[config.mk]
export PLATFORM = ihp-sg13g2
export DESIGN_NAME = turfio_mode1_arbiter_flat
export DESIGN_NICKNAME = d
export VERILOG_FILES = /design/src/rtl/turfio_mode1_arbiter_if.sv /design/src/rtl/turfio_mode1_arbiter.sv /design/src/flat_wrapper.sv
export SDC_FILE = /design/constraint.sdc
export NUM_CORES = 1
export LEC_CHECK = 0
export ABC_AREA = 1
export BUFFER_PORTS_ARGS = -buffer_cell sg13g2_buf_4
export CORE_MARGIN = 24
export CORE_UTILIZATION = 53
export DETAILED_ROUTE_END_ITERATION = 6
export GPL_TIMING_DRIVEN = 0
export PLACE_DENSITY_LB_ADDON = 0.25
export SKIP_LAST_GASP = 1
export SLEW_MARGIN = 30
export SYNTH_ARGS = -nofsm -noshare
export SYNTH_HDL_FRONTEND = slang
export SYNTH_SLANG_ARGS = --single-unit
[constraint.sdc]
create_clock -name sysclk_i -period 1.7 [get_ports sysclk_i]
set_input_delay 0.34 -clock sysclk_i [delete_from_list [all_inputs] [get_ports sysclk_i]]
set_output_delay 0.34 -clock sysclk_i [all_outputs]
set_load 0.1 [all_outputs]
[src/rtl/turfio_mode1_arbiter_if.sv]
// Mode1 stream bundle between the local requesters and the command splice.
// s_*: NSRC requester lanes (8b data, 2b type); m_*: one beat toward the splice.
interface turfio_mode1_arbiter_if #(
  parameter int NSRC = 4
);
  logic [8*NSRC-1:0] s_tdata;
  logic [2*NSRC-1:0] s_tuser;
  logic [NSRC-1:0]   s_tvalid;
  logic [NSRC-1:0]   s_tlast;
  logic [NSRC-1:0]   s_tready;
  logic [7:0]        m_tdata;
  logic [1:0]        m_tuser;
  logic              m_tvalid;
  logic              m_tready;

  modport master (
    output s_tdata, s_tuser, s_tvalid, s_tlast, m_tready,
    input  s_tready, m_tdata, m_tuser, m_tvalid
  );

  modport slave (
    input  s_tdata, s_tuser, s_tvalid, s_tlast, m_tready,
    output s_tready, m_tdata, m_tuser, m_tvalid
  );
endinterface

[src/rtl/turfio_mode1_arbiter.sv]
// Round-robin packet arbiter sharing the TURFIO mode1 stream among NSRC sources.
// Ports: sysclk_i/rstn_i, enable_i, bus (slave), grant_o, abort_o, abort_count_o.
module turfio_mode1_arbiter #(
  parameter int NSRC    = 4,
  parameter int TIMEOUT = 1024
) (
  input  logic                  sysclk_i,
  input  logic                  rstn_i,
  input  logic                  enable_i,
  turfio_mode1_arbiter_if.slave bus,
  output logic [NSRC-1:0]       grant_o,
  output logic                  abort_o,
  output logic [15:0]           abort_count_o
);
  localparam int IW = (NSRC > 1) ? $clog2(NSRC) : 1;
  localparam int WW = $clog2(TIMEOUT);

  typedef enum logic {IDLE, PKT} state_t;

  state_t          state_q;
  logic [NSRC-1:0] grant_q;
  logic [IW-1:0]   gidx_q;
  logic [IW-1:0]   last_q;
  logic [WW-1:0]   wd_q;
  logic [7:0]      data_q;
  logic [1:0]      user_q;
  logic            mvalid_q;
  logic            abort_q;
  logic [15:0]     abort_count_q;
  logic [15:0]     abort_count_d;

  logic [IW-1:0]   pick;
  logic [IW-1:0]   j;
  logic            pick_ok;
  logic            g_valid;
  logic            g_last;
  logic [7:0]      g_data;
  logic [1:0]      g_user;
  logic            out_free;
  logic            xfer;
  logic            wd_hit;

  // First requester strictly after last_q, ascending with wrap.
  always_comb begin
    pick    = last_q;
    pick_ok = 1'b0;
    j       = '0;
    for (int k = 1; k <= NSRC; k++) begin
      j = IW'((int'(last_q) + k) % NSRC);
      if (!pick_ok && bus.s_tvalid[j]) begin
        pick_ok = 1'b1;
        pick    = j;
      end
    end
  end

  assign g_valid  = bus.s_tvalid[gidx_q];
  assign g_last   = bus.s_tlast[gidx_q];
  assign g_data   = bus.s_tdata[{gidx_q, 3'b000} +: 8];
  assign g_user   = bus.s_tuser[{gidx_q, 1'b0} +: 2];

  // Output register can take a beat when empty or draining this cycle.
  assign out_free = !mvalid_q || bus.m_tready;
  assign xfer     = (state_q == PKT) && g_valid && out_free;

  // Only a missing tvalid counts; backpressure never trips the watchdog.
  assign wd_hit   = (state_q == PKT) && !g_valid &&
                    (wd_q == WW'(TIMEOUT - 1));

  assign abort_count_d = (abort_count_q == 16'hFFFF) ?
                         abort_count_q : abort_count_q + 16'd1;

  assign bus.s_tready = (state_q == PKT && out_free) ?
                        (NSRC'(1) << gidx_q) : '0;
  assign bus.m_tdata  = data_q;
  assign bus.m_tuser  = user_q;
  assign bus.m_tvalid = mvalid_q;
  assign grant_o       = grant_q;
  assign abort_o       = abort_q;
  assign abort_count_o = abort_count_q;

  always_ff @(posedge sysclk_i or negedge rstn_i) begin
    if (!rstn_i) begin
      state_q       <= IDLE;
      grant_q       <= '0;
      gidx_q        <= '0;
      last_q        <= IW'(NSRC - 1);
      wd_q          <= '0;
      data_q        <= '0;
      user_q        <= '0;
      mvalid_q      <= 1'b0;
      abort_q       <= 1'b0;
      abort_count_q <= '0;
    end else begin
      abort_q <= 1'b0;
      if (xfer) begin
        mvalid_q <= 1'b1;
        data_q   <= g_data;
        user_q   <= g_user;
      end else if (bus.m_tready) begin
        mvalid_q <= 1'b0;
      end
      unique case (state_q)
        IDLE: begin
          if (enable_i && pick_ok) begin
            state_q <= PKT;
            grant_q <= NSRC'(1) << pick;
            gidx_q  <= pick;
            last_q  <= pick;
            wd_q    <= '0;
          end
        end
        PKT: begin
          if (xfer) begin
            wd_q <= '0;
            if (g_last) begin
              state_q <= IDLE;
              grant_q <= '0;
            end
          end else if (wd_hit) begin
            // last_q keeps the aborted source, sending it to the back.
            state_q       <= IDLE;
            grant_q       <= '0;
            abort_q       <= 1'b1;
            abort_count_q <= abort_count_d;
          end else if (!g_valid) begin
            wd_q <= wd_q + WW'(1);
          end
        end
        default: ;
      endcase
    end
  end
endmodule

[src/flat_wrapper.sv]
// flat-port wrapper written by rule: the top's interface ports become plain ports
module turfio_mode1_arbiter_flat 
#(
  parameter int NSRC    = 4,
  parameter int TIMEOUT = 1024
)
  (sysclk_i, rstn_i, enable_i, grant_o, abort_o, abort_count_o, bus_s_tdata, bus_s_tuser, bus_s_tvalid, bus_s_tlast, bus_m_tready, bus_s_tready, bus_m_tdata, bus_m_tuser, bus_m_tvalid);
  turfio_mode1_arbiter_if #(.NSRC(NSRC)) bus_i ();
  input  logic sysclk_i;
  input  logic rstn_i;
  input  logic enable_i;
  output logic [NSRC-1:0] grant_o;
  output logic abort_o;
  output logic [15:0] abort_count_o;
  input wire logic [$bits(bus_i.s_tdata)-1:0] bus_s_tdata;
  input wire logic [$bits(bus_i.s_tuser)-1:0] bus_s_tuser;
  input wire logic [$bits(bus_i.s_tvalid)-1:0] bus_s_tvalid;
  input wire logic [$bits(bus_i.s_tlast)-1:0] bus_s_tlast;
  input wire logic [$bits(bus_i.m_tready)-1:0] bus_m_tready;
  output wire logic [$bits(bus_i.s_tready)-1:0] bus_s_tready;
  output wire logic [$bits(bus_i.m_tdata)-1:0] bus_m_tdata;
  output wire logic [$bits(bus_i.m_tuser)-1:0] bus_m_tuser;
  output wire logic [$bits(bus_i.m_tvalid)-1:0] bus_m_tvalid;
  assign bus_i.s_tdata = bus_s_tdata;
  assign bus_i.s_tuser = bus_s_tuser;
  assign bus_i.s_tvalid = bus_s_tvalid;
  assign bus_i.s_tlast = bus_s_tlast;
  assign bus_i.m_tready = bus_m_tready;
  assign bus_s_tready = bus_i.s_tready;
  assign bus_m_tdata = bus_i.m_tdata;
  assign bus_m_tuser = bus_i.m_tuser;
  assign bus_m_tvalid = bus_i.m_tvalid;
  turfio_mode1_arbiter #(.NSRC(NSRC), .TIMEOUT(TIMEOUT)) u_core (.sysclk_i(sysclk_i), .rstn_i(rstn_i), .enable_i(enable_i), .bus(bus_i), .grant_o(grant_o), .abort_o(abort_o), .abort_count_o(abort_count_o));
endmodule
==> results.ini, run 1 <==
[routing]
ant_nets = 0
drtIter0Drc = 207
routed_wirelength_um = 13100
routedWlPerCell_um = 25.0
dr_wl_metal3_um = 5410
drc = 0
wl_metal4_um = 645
num_vias = 3036
viasPerCell = 5.78
dr.pass1.iters = 4
drt-metal2-wl_um = 7070

[setup_path]
cp_max_fo = 8
critPathCaptureType = register
start_kind = register
critPathKind = register to register
critical_path_arrival_ps = 1730
cp.required_ps = 1810

[clock_network]
cts_hold_buffers = 0
cts_max_path_buffers = 2
clk_latency_ps = 230
cts_tree = built
cts_sinks = 47
cts_root_buf = buf_4
cts-buffers-inserted = 9
cts.clk_slew.worst_paths_ps = 50
htreeDepth = 3

[final_layout]
fin_area_um2 = 7150
layout.nets = 572
layout.cells.non_filler = 525
syn_to_final_growth_pct = 44.6
drive_above_1_share_pct = 29.5
seqCellArea_um2 = 2320
n_antenna_cell = 0
nFillCells = 334
multi_input_area_um2 = 2310

[yosys]
netlist_top_cells_area = dfrbpq_1, nand2_1, inv_1
yosysTopAreaCell = dfrbpq_1
synth-seq-area-share_pct = 46.6
syn-cell-area_um2 = 4940
netlist.area_leader.share_pct = 46.6
synth_nets = 400
synth_seq_cells = 47
yosysWarnings = 1
yosysUniqueCellTypes = 27
syn_avg_cell_area_um2 = 14.2
synthCells = 348

[timing]
timing.setup.tns_ps = 0
tightest_slew_ps = 286
finalCriticalPeriod_ps = 1620
rsz0062_at_grt = yes
finalSetupViolations = 0
setup_ws_ps = 83.8
skew_ps = 5.85
slew_viol_final = 0
min_period_over_period_pct = 95.1
slew_headroom_pct = 88.6
fanout_violations = 0
hold_viol = 0
fmax_mhz = 619

[floorplan]
core-area_um2 = 8750
fp.dieArea_um2 = 20900
io_pins = 88
die-width_um = 145
nWellTaps = 0
die_h_um = 145
rows = 24
initial_core_util_pct = 56.5

[placement]
place_area_um2 = 6350
dp_hpwl_um = 9430
dp.cells = 454
portBuffers = 87
pre_cts_ws_ps = -303
gp_congestion = 0.601

[global_route]
grtUsagemetal4_pct = 0.409
antenna_found_initial = 0
grt_busiest_layer = Metal2
overflow = 0
metal2_usage_pct = 21.5
grt_pass1_vias = 2859
grtUsageTotal_pct = 8.12
grt_max_degree = 9
metal3_usage_pct = 11.8
grt_pass1_wl_um = 19400

[pwr]
ir_worst_vdd_v = 0.00890
power_density_nw_per_um2 = 640
power_leakage_nw = 164

[run]
cap_violations = 0

[status]
status = complete, no violations

[min_path]
hold_class = input port to register

## flip-flops by register name, summed over array words and instances (netlist names)
signal,count
u_core.wd_q,10
u_core.abort_count_o,16
u_core.gidx_q,2
u_core.bus.m_tuser,2
u_core.last_q,2
u_core.bus.m_tdata,8
u_core.bus.m_tvalid,1
u_core.grant_o,4
u_core.abort_o,1
u_core.state_q,1
## routing by layer
| layer | share of wire, % | vias to the layer above |
|---|---|---|
| Metal4 | 4.9 | 0 |
| Metal5 | 0 | - |
| Metal2 | 54 | 1381 |
| Metal3 | 41 | 124 |
| Metal1 | - | 1531 |
## area by class of cell
| cell class | instances | share of cell area, % |
|---|---|---|
| flip-flops and latches | 47 | 32.4 |
| multi-input cells | 242 | 32.4 |
| repair buffers | 162 | 27.4 |
| inverters | 49 | 4.01 |
| clock buffers | 15 | 2.44 |
| plain buffers | 9 | 1.27 |
| clock inverters | 1 | 0.0761 |
## synth_stat cells
cell	n
nand2b_2	2
inv_1	47
nor3_2	4
buf_8	1
nand2_2	12
o21ai_1	19
nand2b_1	7
a22oi_1	23
nor2b_1	9
nor2b_2	1
nor2_1	28
buf_1	6
xor2_1	4
nand2_1	58
nand3_1	23
buf_4	2
inv_4	1
xnor2_1	4
nand3b_1	2
a21oi_1	25
dfrbpq_1	47
a21o_1	12
inv_8	1
nor2_2	3
nor3_1	4
buf_2	1
nand4_1	2
## per-stage QoR
step	hold slack, ps	total power, mW	utilization, %
after floorplan	267	3.34	-
after global placement	279	3.84	71.0
after detailed placement	283	3.93	72.6
after CTS	256	4.45	78.2
after global routing	236	4.82	81.7
final	266	4.57	81.7
## placed cells by master (no fill, tap or decap), types with 3 or more instances in the layout
| cell | n |
|---|---|
| a21o_1 | 12 |
| a22oi_1 | 23 |
| nand2_2 | 16 |
| nor3_2 | 7 |
| nor2_2 | 9 |
| a21oi_1 | 24 |
| nand2b_1 | 7 |
| buf_8 | 3 |
| inv_1 | 47 |
| dfrbpq_1 | 39 |
| buf_16 | 3 |
| dfrbpq_2 | 8 |
| buf_1 | 78 |
| nor2_1 | 22 |
| nand2_1 | 54 |
| buf_4 | 97 |
| nor2b_1 | 9 |
| xnor2_1 | 4 |
| buf_2 | 5 |
| xor2_1 | 4 |
| nand3_1 | 23 |
| o21ai_1 | 19 |
## final timing paths
check	startpoint	end	slack [ps]	cells past startpoint
min in group asynchronous	rstn_i	u_core.gidx_q[1]	440	2
max in group asynchronous	rstn_i	u_core.abort_count_o[1]	690	4
worst min register to register	u_core.wd_q[1]	u_core.wd_q[1]	300	1
worst max-delay path	u_core.wd_q[1]	u_core.abort_count_o[14]	80	15
worst min-delay path	bus_m_tready	u_core.bus.m_tvalid	270	2
worst max register to register	u_core.wd_q[1]	u_core.abort_count_o[14]	80	15
## what timing repair did
action                                  CTS  global route
endpoints found under the setup margin   27            31
resized for setup                         6            33
setup buffers                            42            21
pin swaps                                 8            14
## where the power goes
group | internal [mW] | total [mW] | switching, mW
Sequential | 1.82 | 1.91 | 0.0906
Combinational | 0.727 | 2.16 | 1.43
Clock | 0.236 | 0.502 | 0.265
## logic make-up after synthesis
kind of cell | after synthesis | share of synthesized area [%]
DFF | 47 | 46.6
AOI/OAI and AO/OA | 79 | 16.2
buffers and inverters | 59 | 7.89
xor gates and xnor gates | 8 | 2.35
and+or+nand+nor | 155 | 27.0
## critical path, cell delays in order, from the launching register on
cell      delay, ps
dfrbpq_2        200
nand3_1         110
buf_2           110
nor2b_2          70
nand3_1         130
nor3_2          120
nand2_2          90
nor2_2           70
nand2b_2         60
buf_8            80
buf_16           80
inv_8            30
buf_16           70
nand3_1         130
nand2_1          60
nor2b_1          90
Note: power is estimated with default switching activity, not from simulation.
==> run 2: changes to the inputs <==
- ABC_AREA: 1 -> unset
==> run 2 against run 1 <==
  * Critical path depth is 9 lower
  * Final cell count is 30% lower
  * Clock power is 15% lower
  * Die area is 2.3% lower
  * Cell area is 11% lower
  * Combinational power is 5% lower
  * Via count is 25% lower
  * Total power is 3.3% lower
  * Sequential share of layout area is 4.0 points higher
  * Synthesized area is 3.4% lower
  * Non-clock buffer count is 54 lower
  * Critical path type is now register to output pin
==> results.ini, run 2 <==
[status]
status = complete, no violations

[timing]
finalCriticalPeriod_ps = 1620  ; +0.384 ps
timing.setup.tns_ps = 0  ; unchanged
fanout_violations = 0  ; unchanged
fmax_mhz = 619  ; about the same
slew_viol_final = 0  ; unchanged
min_period_over_period_pct = 95.1  ; about the same
slew_headroom_pct = 89.6  ; +0.99 points
skew_ps = 6.17  ; +0.328 ps
finalSetupViolations = 0  ; unchanged
hold_viol = 0  ; unchanged
tightest_slew_ps = 261  ; -24.9 ps
hold_ws_ps = 300  ; +33.7 ps
rsz0062_at_grt = no

[floorplan]
die-width_um = 143  ; -1.1%
initial_core_util_pct = 55.7  ; -0.80 points
nWellTaps = 0  ; unchanged
io_pins = 88  ; unchanged
fp.dieArea_um2 = 20400  ; -2.3%
rows = 24  ; unchanged
die_h_um = 143  ; -1.1%
core-area_um2 = 8580  ; -2.0%

[final_layout]
nFillCells = 376  ; +13%
layout_common_cells = buf_4, dfrbpq_1, buf_1
largest_register_ffs = 16  ; unchanged
mostFrequentLayoutCell = buf_4
syn_to_final_growth_pct = 32.5
drive_above_1_share_pct = 30.2  ; +0.64 points
utilization_pct = 73.8  ; -7.9 points
layout.nets = 421  ; -26%
n_antenna_cell = 0  ; unchanged

[setup_path]
crit_family = buffers and inverters
critPathMaxStageDelay_ps = 210  ; about the same
cp_slowest_cell = buf_4
crit_chain = buf_4 -> buf_1 -> buf_2 -> inv_1 -> nor3_1 -> buf_4
cp.required_ps = 1360  ; -450 ps
crit_buf_inv = 5  ; unchanged
regToRegSetupSlack_ps = 90  ; about the same
critical_path_arrival_ps = 1280  ; -450 ps
r2r_start = u_core.wd_q[0]
crit_path_frequent_cell = buf_4
start_kind = register
critPathKind = register to output pin
reg2reg_depth = 9  ; -6
critPathCaptureType = output pin
rr_endpoint = u_core.abort_count_o[12]
cp_max_fo = 8  ; unchanged

[pwr]
power_leakage_nw = 191  ; +16%
ir_worst_vdd_v = 0.00634  ; -29%
power_density_nw_per_um2 = 699  ; +9.3%

[yosys]
netlist_top_cells_count = dfrbpq_1, nand3_1, o21ai_1, nand4_1, nor2_1
synthCells = 252  ; -28%
synth-seq-area-share_pct = 48.2  ; +1.6 points
yosysTopAreaCell = dfrbpq_1
yosysUniqueCellTypes = 28  ; +3.7%
synth_nets = 304  ; -24%
netlist.area_leader.share_pct = 48.2  ; +1.6 points
ys.flop_type = dfrbpq_1
yosysMostFrequentCell = dfrbpq_1
synth_seq_cells = 47  ; unchanged
yosysWarnings = 1  ; unchanged
syn_avg_cell_area_um2 = 19.0  ; +33%
netlist_top_cells_area = dfrbpq_1, mux4_1, mux2_1
syn-cell-area_um2 = 4780  ; -3.4%

[clock_network]
cts_sinks = 47  ; unchanged
cts.clk_slew.worst_paths_ps = 40  ; about the same
cts_max_path_buffers = 2  ; unchanged
htreeDepth = 3  ; unchanged
cts_root_buf = buf_4
clk_latency_ps = 230  ; about the same
cts_tree = built
cts-buffers-inserted = 9  ; unchanged

[routing]
num_vias = 2274  ; -25%
drc = 0  ; unchanged
drtIter0Drc = 156  ; -25%
routedWlPerCell_um = 29.6  ; +19%
routed_wirelength_um = 10900  ; -17%
viasPerCell = 6.18  ; +6.9%
ant_nets = 0  ; unchanged
dr.pass1.iters = 4  ; unchanged

[global_route]
antenna_found_initial = 0  ; unchanged
grt_pass1_vias = 2414  ; -16%
grt_pass1_wl_um = 16600  ; -14%
grtUsageTotal_pct = 7.54  ; -0.58 points
grt_max_degree = 9  ; unchanged
overflow = 0  ; unchanged

[placement]
portBuffers = 87  ; unchanged
gp_congestion = 0.525  ; -13%
dp_hpwl_um = 9090  ; -3.5%

[min_path]
holdPathEnd = u_core.abort_count_o[6]
hold_start = u_core.abort_count_o[6]
hold_depth = 1  ; -1
hold_class = register to register

[run]
cap_violations = 0  ; unchanged

-- run 2: cell count changes after synthesis, moves of 10 or more --
cell,before,now
a21oi_1,25,11
a22oi_1,23,1
and2_1,0,10
inv_1,47,13
mux2_1,0,13
mux4_1,0,12
nand2_1,58,13
nand2_2,12,0
nand4_1,2,16
nor2_1,28,15
-- run 2: area by class of cell --
| type | count | area, µm² | share of cell area [%] |
|---|---|---|---|
| inverters | 13 | 70.8 | 1.12 |
| multi-input cells | 181 | 2260 | 35.8 |
| clock inverters | 1 | 5.44 | 0.0860 |
| flip-flops and latches | 47 | 2300 | 36.4 |
| plain buffers | 11 | 147 | 2.32 |
| repair buffers | 106 | 1410 | 22.2 |
| clock buffers | 9 | 131 | 2.06 |
-- run 2: logic make-up after synthesis --
group	after synthesis	share of synthesized area (%)
buf+inv	24	4.52
simple gates	107	21.4
xor+xnor	13	3.95
flops	47	48.2
compound gates	36	7.41
mux	25	14.5
-- run 2: timing repair --
action | in CTS | in global routing
setup buffers | 2 | 0
setup endpoints to repair | 11 | 7
resized for setup | 2 | 2
hold buffers | 0 | 0
gates cloned | 0 | 0
pin swaps | 2 | 0
-- run 2: per-layer routing --
metal	vias to the layer above	global-route usage, %	routed length (µm)
Metal1	1201	-	-
Metal2	1042	21.1	6450
Metal3	31	10.4	4340
Metal4	0	0	112
Metal5	-	0	0
-- run 2: power breakdown --
part / internal, mW / switching (mW)
Combinational: 0.823 / 1.23
Sequential: 1.83 / 0.110
Clock: 0.196 / 0.233
-- run 2: worst max-delay path by stage --
stage | startpoint | to | slack (ps) | cells past startpoint
floorplan | u_core.bus.m_tvalid | bus_s_tready[0] | -310 | 4
global placement | bus_s_tvalid[3] | u_core.abort_count_o[1] | 130 | 7
detailed placement | u_core.wd_q[0] | u_core.abort_count_o[1] | -180 | 10
CTS | u_core.gidx_q[1] | bus_s_tready[2] | 40 | 6
global route | u_core.wd_q[0] | u_core.abort_count_o[12] | 0.6 | 9
finish | u_core.gidx_q[0] | bus_s_tready[1] | 80 | 6
-- run 2: stage by stage --
step                      area, µm²  std cells  power [mW]  setup WS (ps)
after floorplan                4780        252        3.45           -309
after global placement         6050        339        3.93            131
after detailed placement       6170        356        4.00           -176
after CTS                      6320        368        4.43           37.0
after global routing           6330        368        4.59          0.564
final                          6330        368        4.42           83.4
-- run 2: worst reg2reg max path, stage delays in order (launching register included) --
cell      delay, ps
dfrbpq_1        200
buf_8            80
buf_1           140
and4_1          200
buf_8            90
nand4_1         170
nor2_2          140
buf_1           180
nand4_1         180
xnor2_1         130
==> run 3: changes to the inputs <==
- CORE_UTILIZATION: 53 -> 25
- TNS_END_PERCENT: unset -> 10
==> run 3 against run 2 <==
  * Fmax rose by 0.57%
  * Cell area barely moved
  * Clock power rose by 5.8%
  * Global-route usage fell by 3.0 points
  * Wire length rose by 5.3%
  * Flip-flop and latch count did not move
  * Via count fell by 1.2%
  * Setup slack improved by 9.2 ps
  * Register-to-register slack barely moved
  * First-iteration DRC count fell by 16%
  * Sequential power barely moved
  * Critical endpoint is now bus_s_tready[3]
==> results.ini, run 3 (synthesis gave the netlist of run 2 again) <==
[status]
status = complete, no violations

[placement]
gp_congestion = 0.478  ; -9.0%
portBuffers = 87  ; unchanged
dp_hpwl_um = 9430  ; +3.7%
pre_cts_ws_ps = -174  ; +1.62 ps

[timing]
slew_headroom_pct = 89.6  ; about the same
fanout_violations = 0  ; unchanged
slew_viol_final = 0  ; unchanged
skew_ps = 6.69  ; +0.519 ps
min_period_over_period_pct = 94.6  ; -0.54 points
rsz0062_at_grt = yes
fmax_mhz = 622  ; +0.57%
finalCriticalPeriod_ps = 1610  ; -9.19 ps
hold_viol = 0  ; unchanged
tightest_slew_ps = 261  ; +0.279 ps
setup_ws_ps = 92.6  ; +9.19 ps
finalSetupViolations = 0  ; unchanged

[global_route]
grtUsageTotal_pct = 4.55  ; -3.0 points
grt_pass1_wl_um = 17400  ; +4.7%
grt_pass1_vias = 2398  ; -0.66%
overflow = 0  ; unchanged
antenna_found_initial = 0  ; unchanged
grt_max_degree = 9  ; unchanged

[setup_path]
critPathMaxStageDelay_ps = 180  ; -30 ps
critPathKind = register to output pin
critPathCaptureType = output pin
cp_max_fo = 8  ; unchanged
crit_path_frequent_cell = buf_2
reg2reg_depth = 10  ; +1
crit_chain = buf_2 -> buf_2 -> buf_2 -> nand2_1 -> nor2_1 -> buf_4
r2r_start = u_core.wd_q[0]
rr_endpoint = u_core.abort_count_o[14]
start_kind = register
cp_slowest_cell = dfrbpq_1
critical_path_arrival_ps = 1270  ; about the same
cp.required_ps = 1360  ; about the same
regToRegSetupSlack_ps = 100  ; about the same

[run]
cap_violations = 0  ; unchanged

[final_layout]
layout.nets = 422  ; +0.24%
drive_above_1_share_pct = 29.8  ; -0.35 points
syn_to_final_growth_pct = 32.5  ; about the same
largest_register_ffs = 16  ; unchanged
layout_common_cells = buf_4, dfrbpq_1, buf_1
n_antenna_cell = 0  ; unchanged
mostFrequentLayoutCell = buf_4

[clock_network]
cts_tree = built
cts_max_path_buffers = 2  ; unchanged
cts.clk_slew.worst_paths_ps = 50  ; about the same
htreeDepth = 3  ; unchanged
clk_latency_ps = 230  ; about the same
cts-buffers-inserted = 9  ; unchanged
cts_root_buf = buf_4
cts_sinks = 47  ; unchanged
cts_hold_buffers = 0  ; unchanged

[routing]
drc = 0  ; unchanged
drtIter0Drc = 131  ; -16%
ant_nets = 0  ; unchanged
routed_wirelength_um = 11500  ; +5.3%
viasPerCell = 6.09  ; -1.5%
num_vias = 2247  ; -1.2%
dr.pass1.iters = 4  ; unchanged
routedWlPerCell_um = 31.1  ; +5.0%

[floorplan]
die-width_um = 186  ; +30%
io_pins = 88  ; unchanged
fp.dieArea_um2 = 34700  ; +70%
nWellTaps = 0  ; unchanged
initial_core_util_pct = 26.2  ; -29 points
core-area_um2 = 18200  ; +110%
rows = 35  ; +46%
die_h_um = 186  ; +30%

[pwr]
finalPower_mw = 4.42  ; about the same
ir_worst_vdd_v = 0.00516  ; -19%
power_leakage_nw = 787  ; +310%
power_density_nw_per_um2 = 699  ; about the same

[min_path]
hold_class = input port to asynchronous set/reset pin

-- run 3: per-layer routing --
| metal | GRT usage [%] | wire [µm] | share of wire, % | vias to the layer above |
|---|---|---|---|---|
| Metal1 | - | - | - | 1197 |
| Metal2 | 12.2 | 6690 | 58 | 1023 |
| Metal3 | 6.66 | 4640 | 40 | 25 |
| Metal4 | 0 | 147 | 1.3 | 2 |
| Metal5 | 0 | 0 | 0 | - |
-- run 3: final cells by class --
type	instances	area (µm²)
buffer	11	147
clock buffer	9	131
clock inverter	1	5.44
fill	1165	11900
inverter	13	70.8
multi-input combinational	181	2260
sequential	47	2300
timing repair buffer	107	1420
-- run 3: worst max-delay path: cells and delay by family (launching register included) --
kind / cells / cell delay, ps
buf+inv: 4 / 670
flops: 1 / 180
simple gates: 2 / 180
-- run 3: timing repair --
item / in CTS / in global routing
endpoints found under the setup margin: 11 / 17
endpoints found under the hold margin: 0 / 0
resized for setup: 1 / 3
setup buffers: 1 / 3
pin swaps: 1 / 0
-- run 3: how the worst max path moves through the flow --
stage | from | endpoint | depth (start not counted)
floorplan | u_core.bus.m_tvalid | bus_s_tready[0] | 4
global placement | bus_s_tvalid[3] | u_core.abort_count_o[1] | 7
detailed placement | u_core.wd_q[0] | u_core.abort_count_o[2] | 10
CTS | u_core.wd_q[0] | u_core.abort_count_o[7] | 10
global route | u_core.wd_q[0] | u_core.abort_count_o[9] | 10
finish | u_core.gidx_q[1] | bus_s_tready[3] | 6
-- run 3: through the flow --
| step | setup TNS (ps) | hold slack (ps) | cells | util [%] | instance area (µm²) |
|---|---|---|---|---|---|
| global route | -112 | 274 | 369 | 34.7 | 6330 |
| global placement | 0 | 289 | 339 | 33.1 | 6040 |
| floorplan | -701 | 287 | 252 | - | 4780 |
| CTS | -126 | 293 | 366 | 34.6 | 6300 |
| finish | 0 | 299 | 369 | 34.7 | 6330 |
| detailed placement | -965 | 291 | 355 | 33.8 | 6150 |
-- run 3: power breakdown --
part / total [mW] / switching, mW / internal (mW)
combinational: 2.03 / 1.21 / 0.820
sequential: 1.94 / 0.109 / 1.83
clock: 0.454 / 0.256 / 0.197
total: 4.42 / 1.57 / 2.85
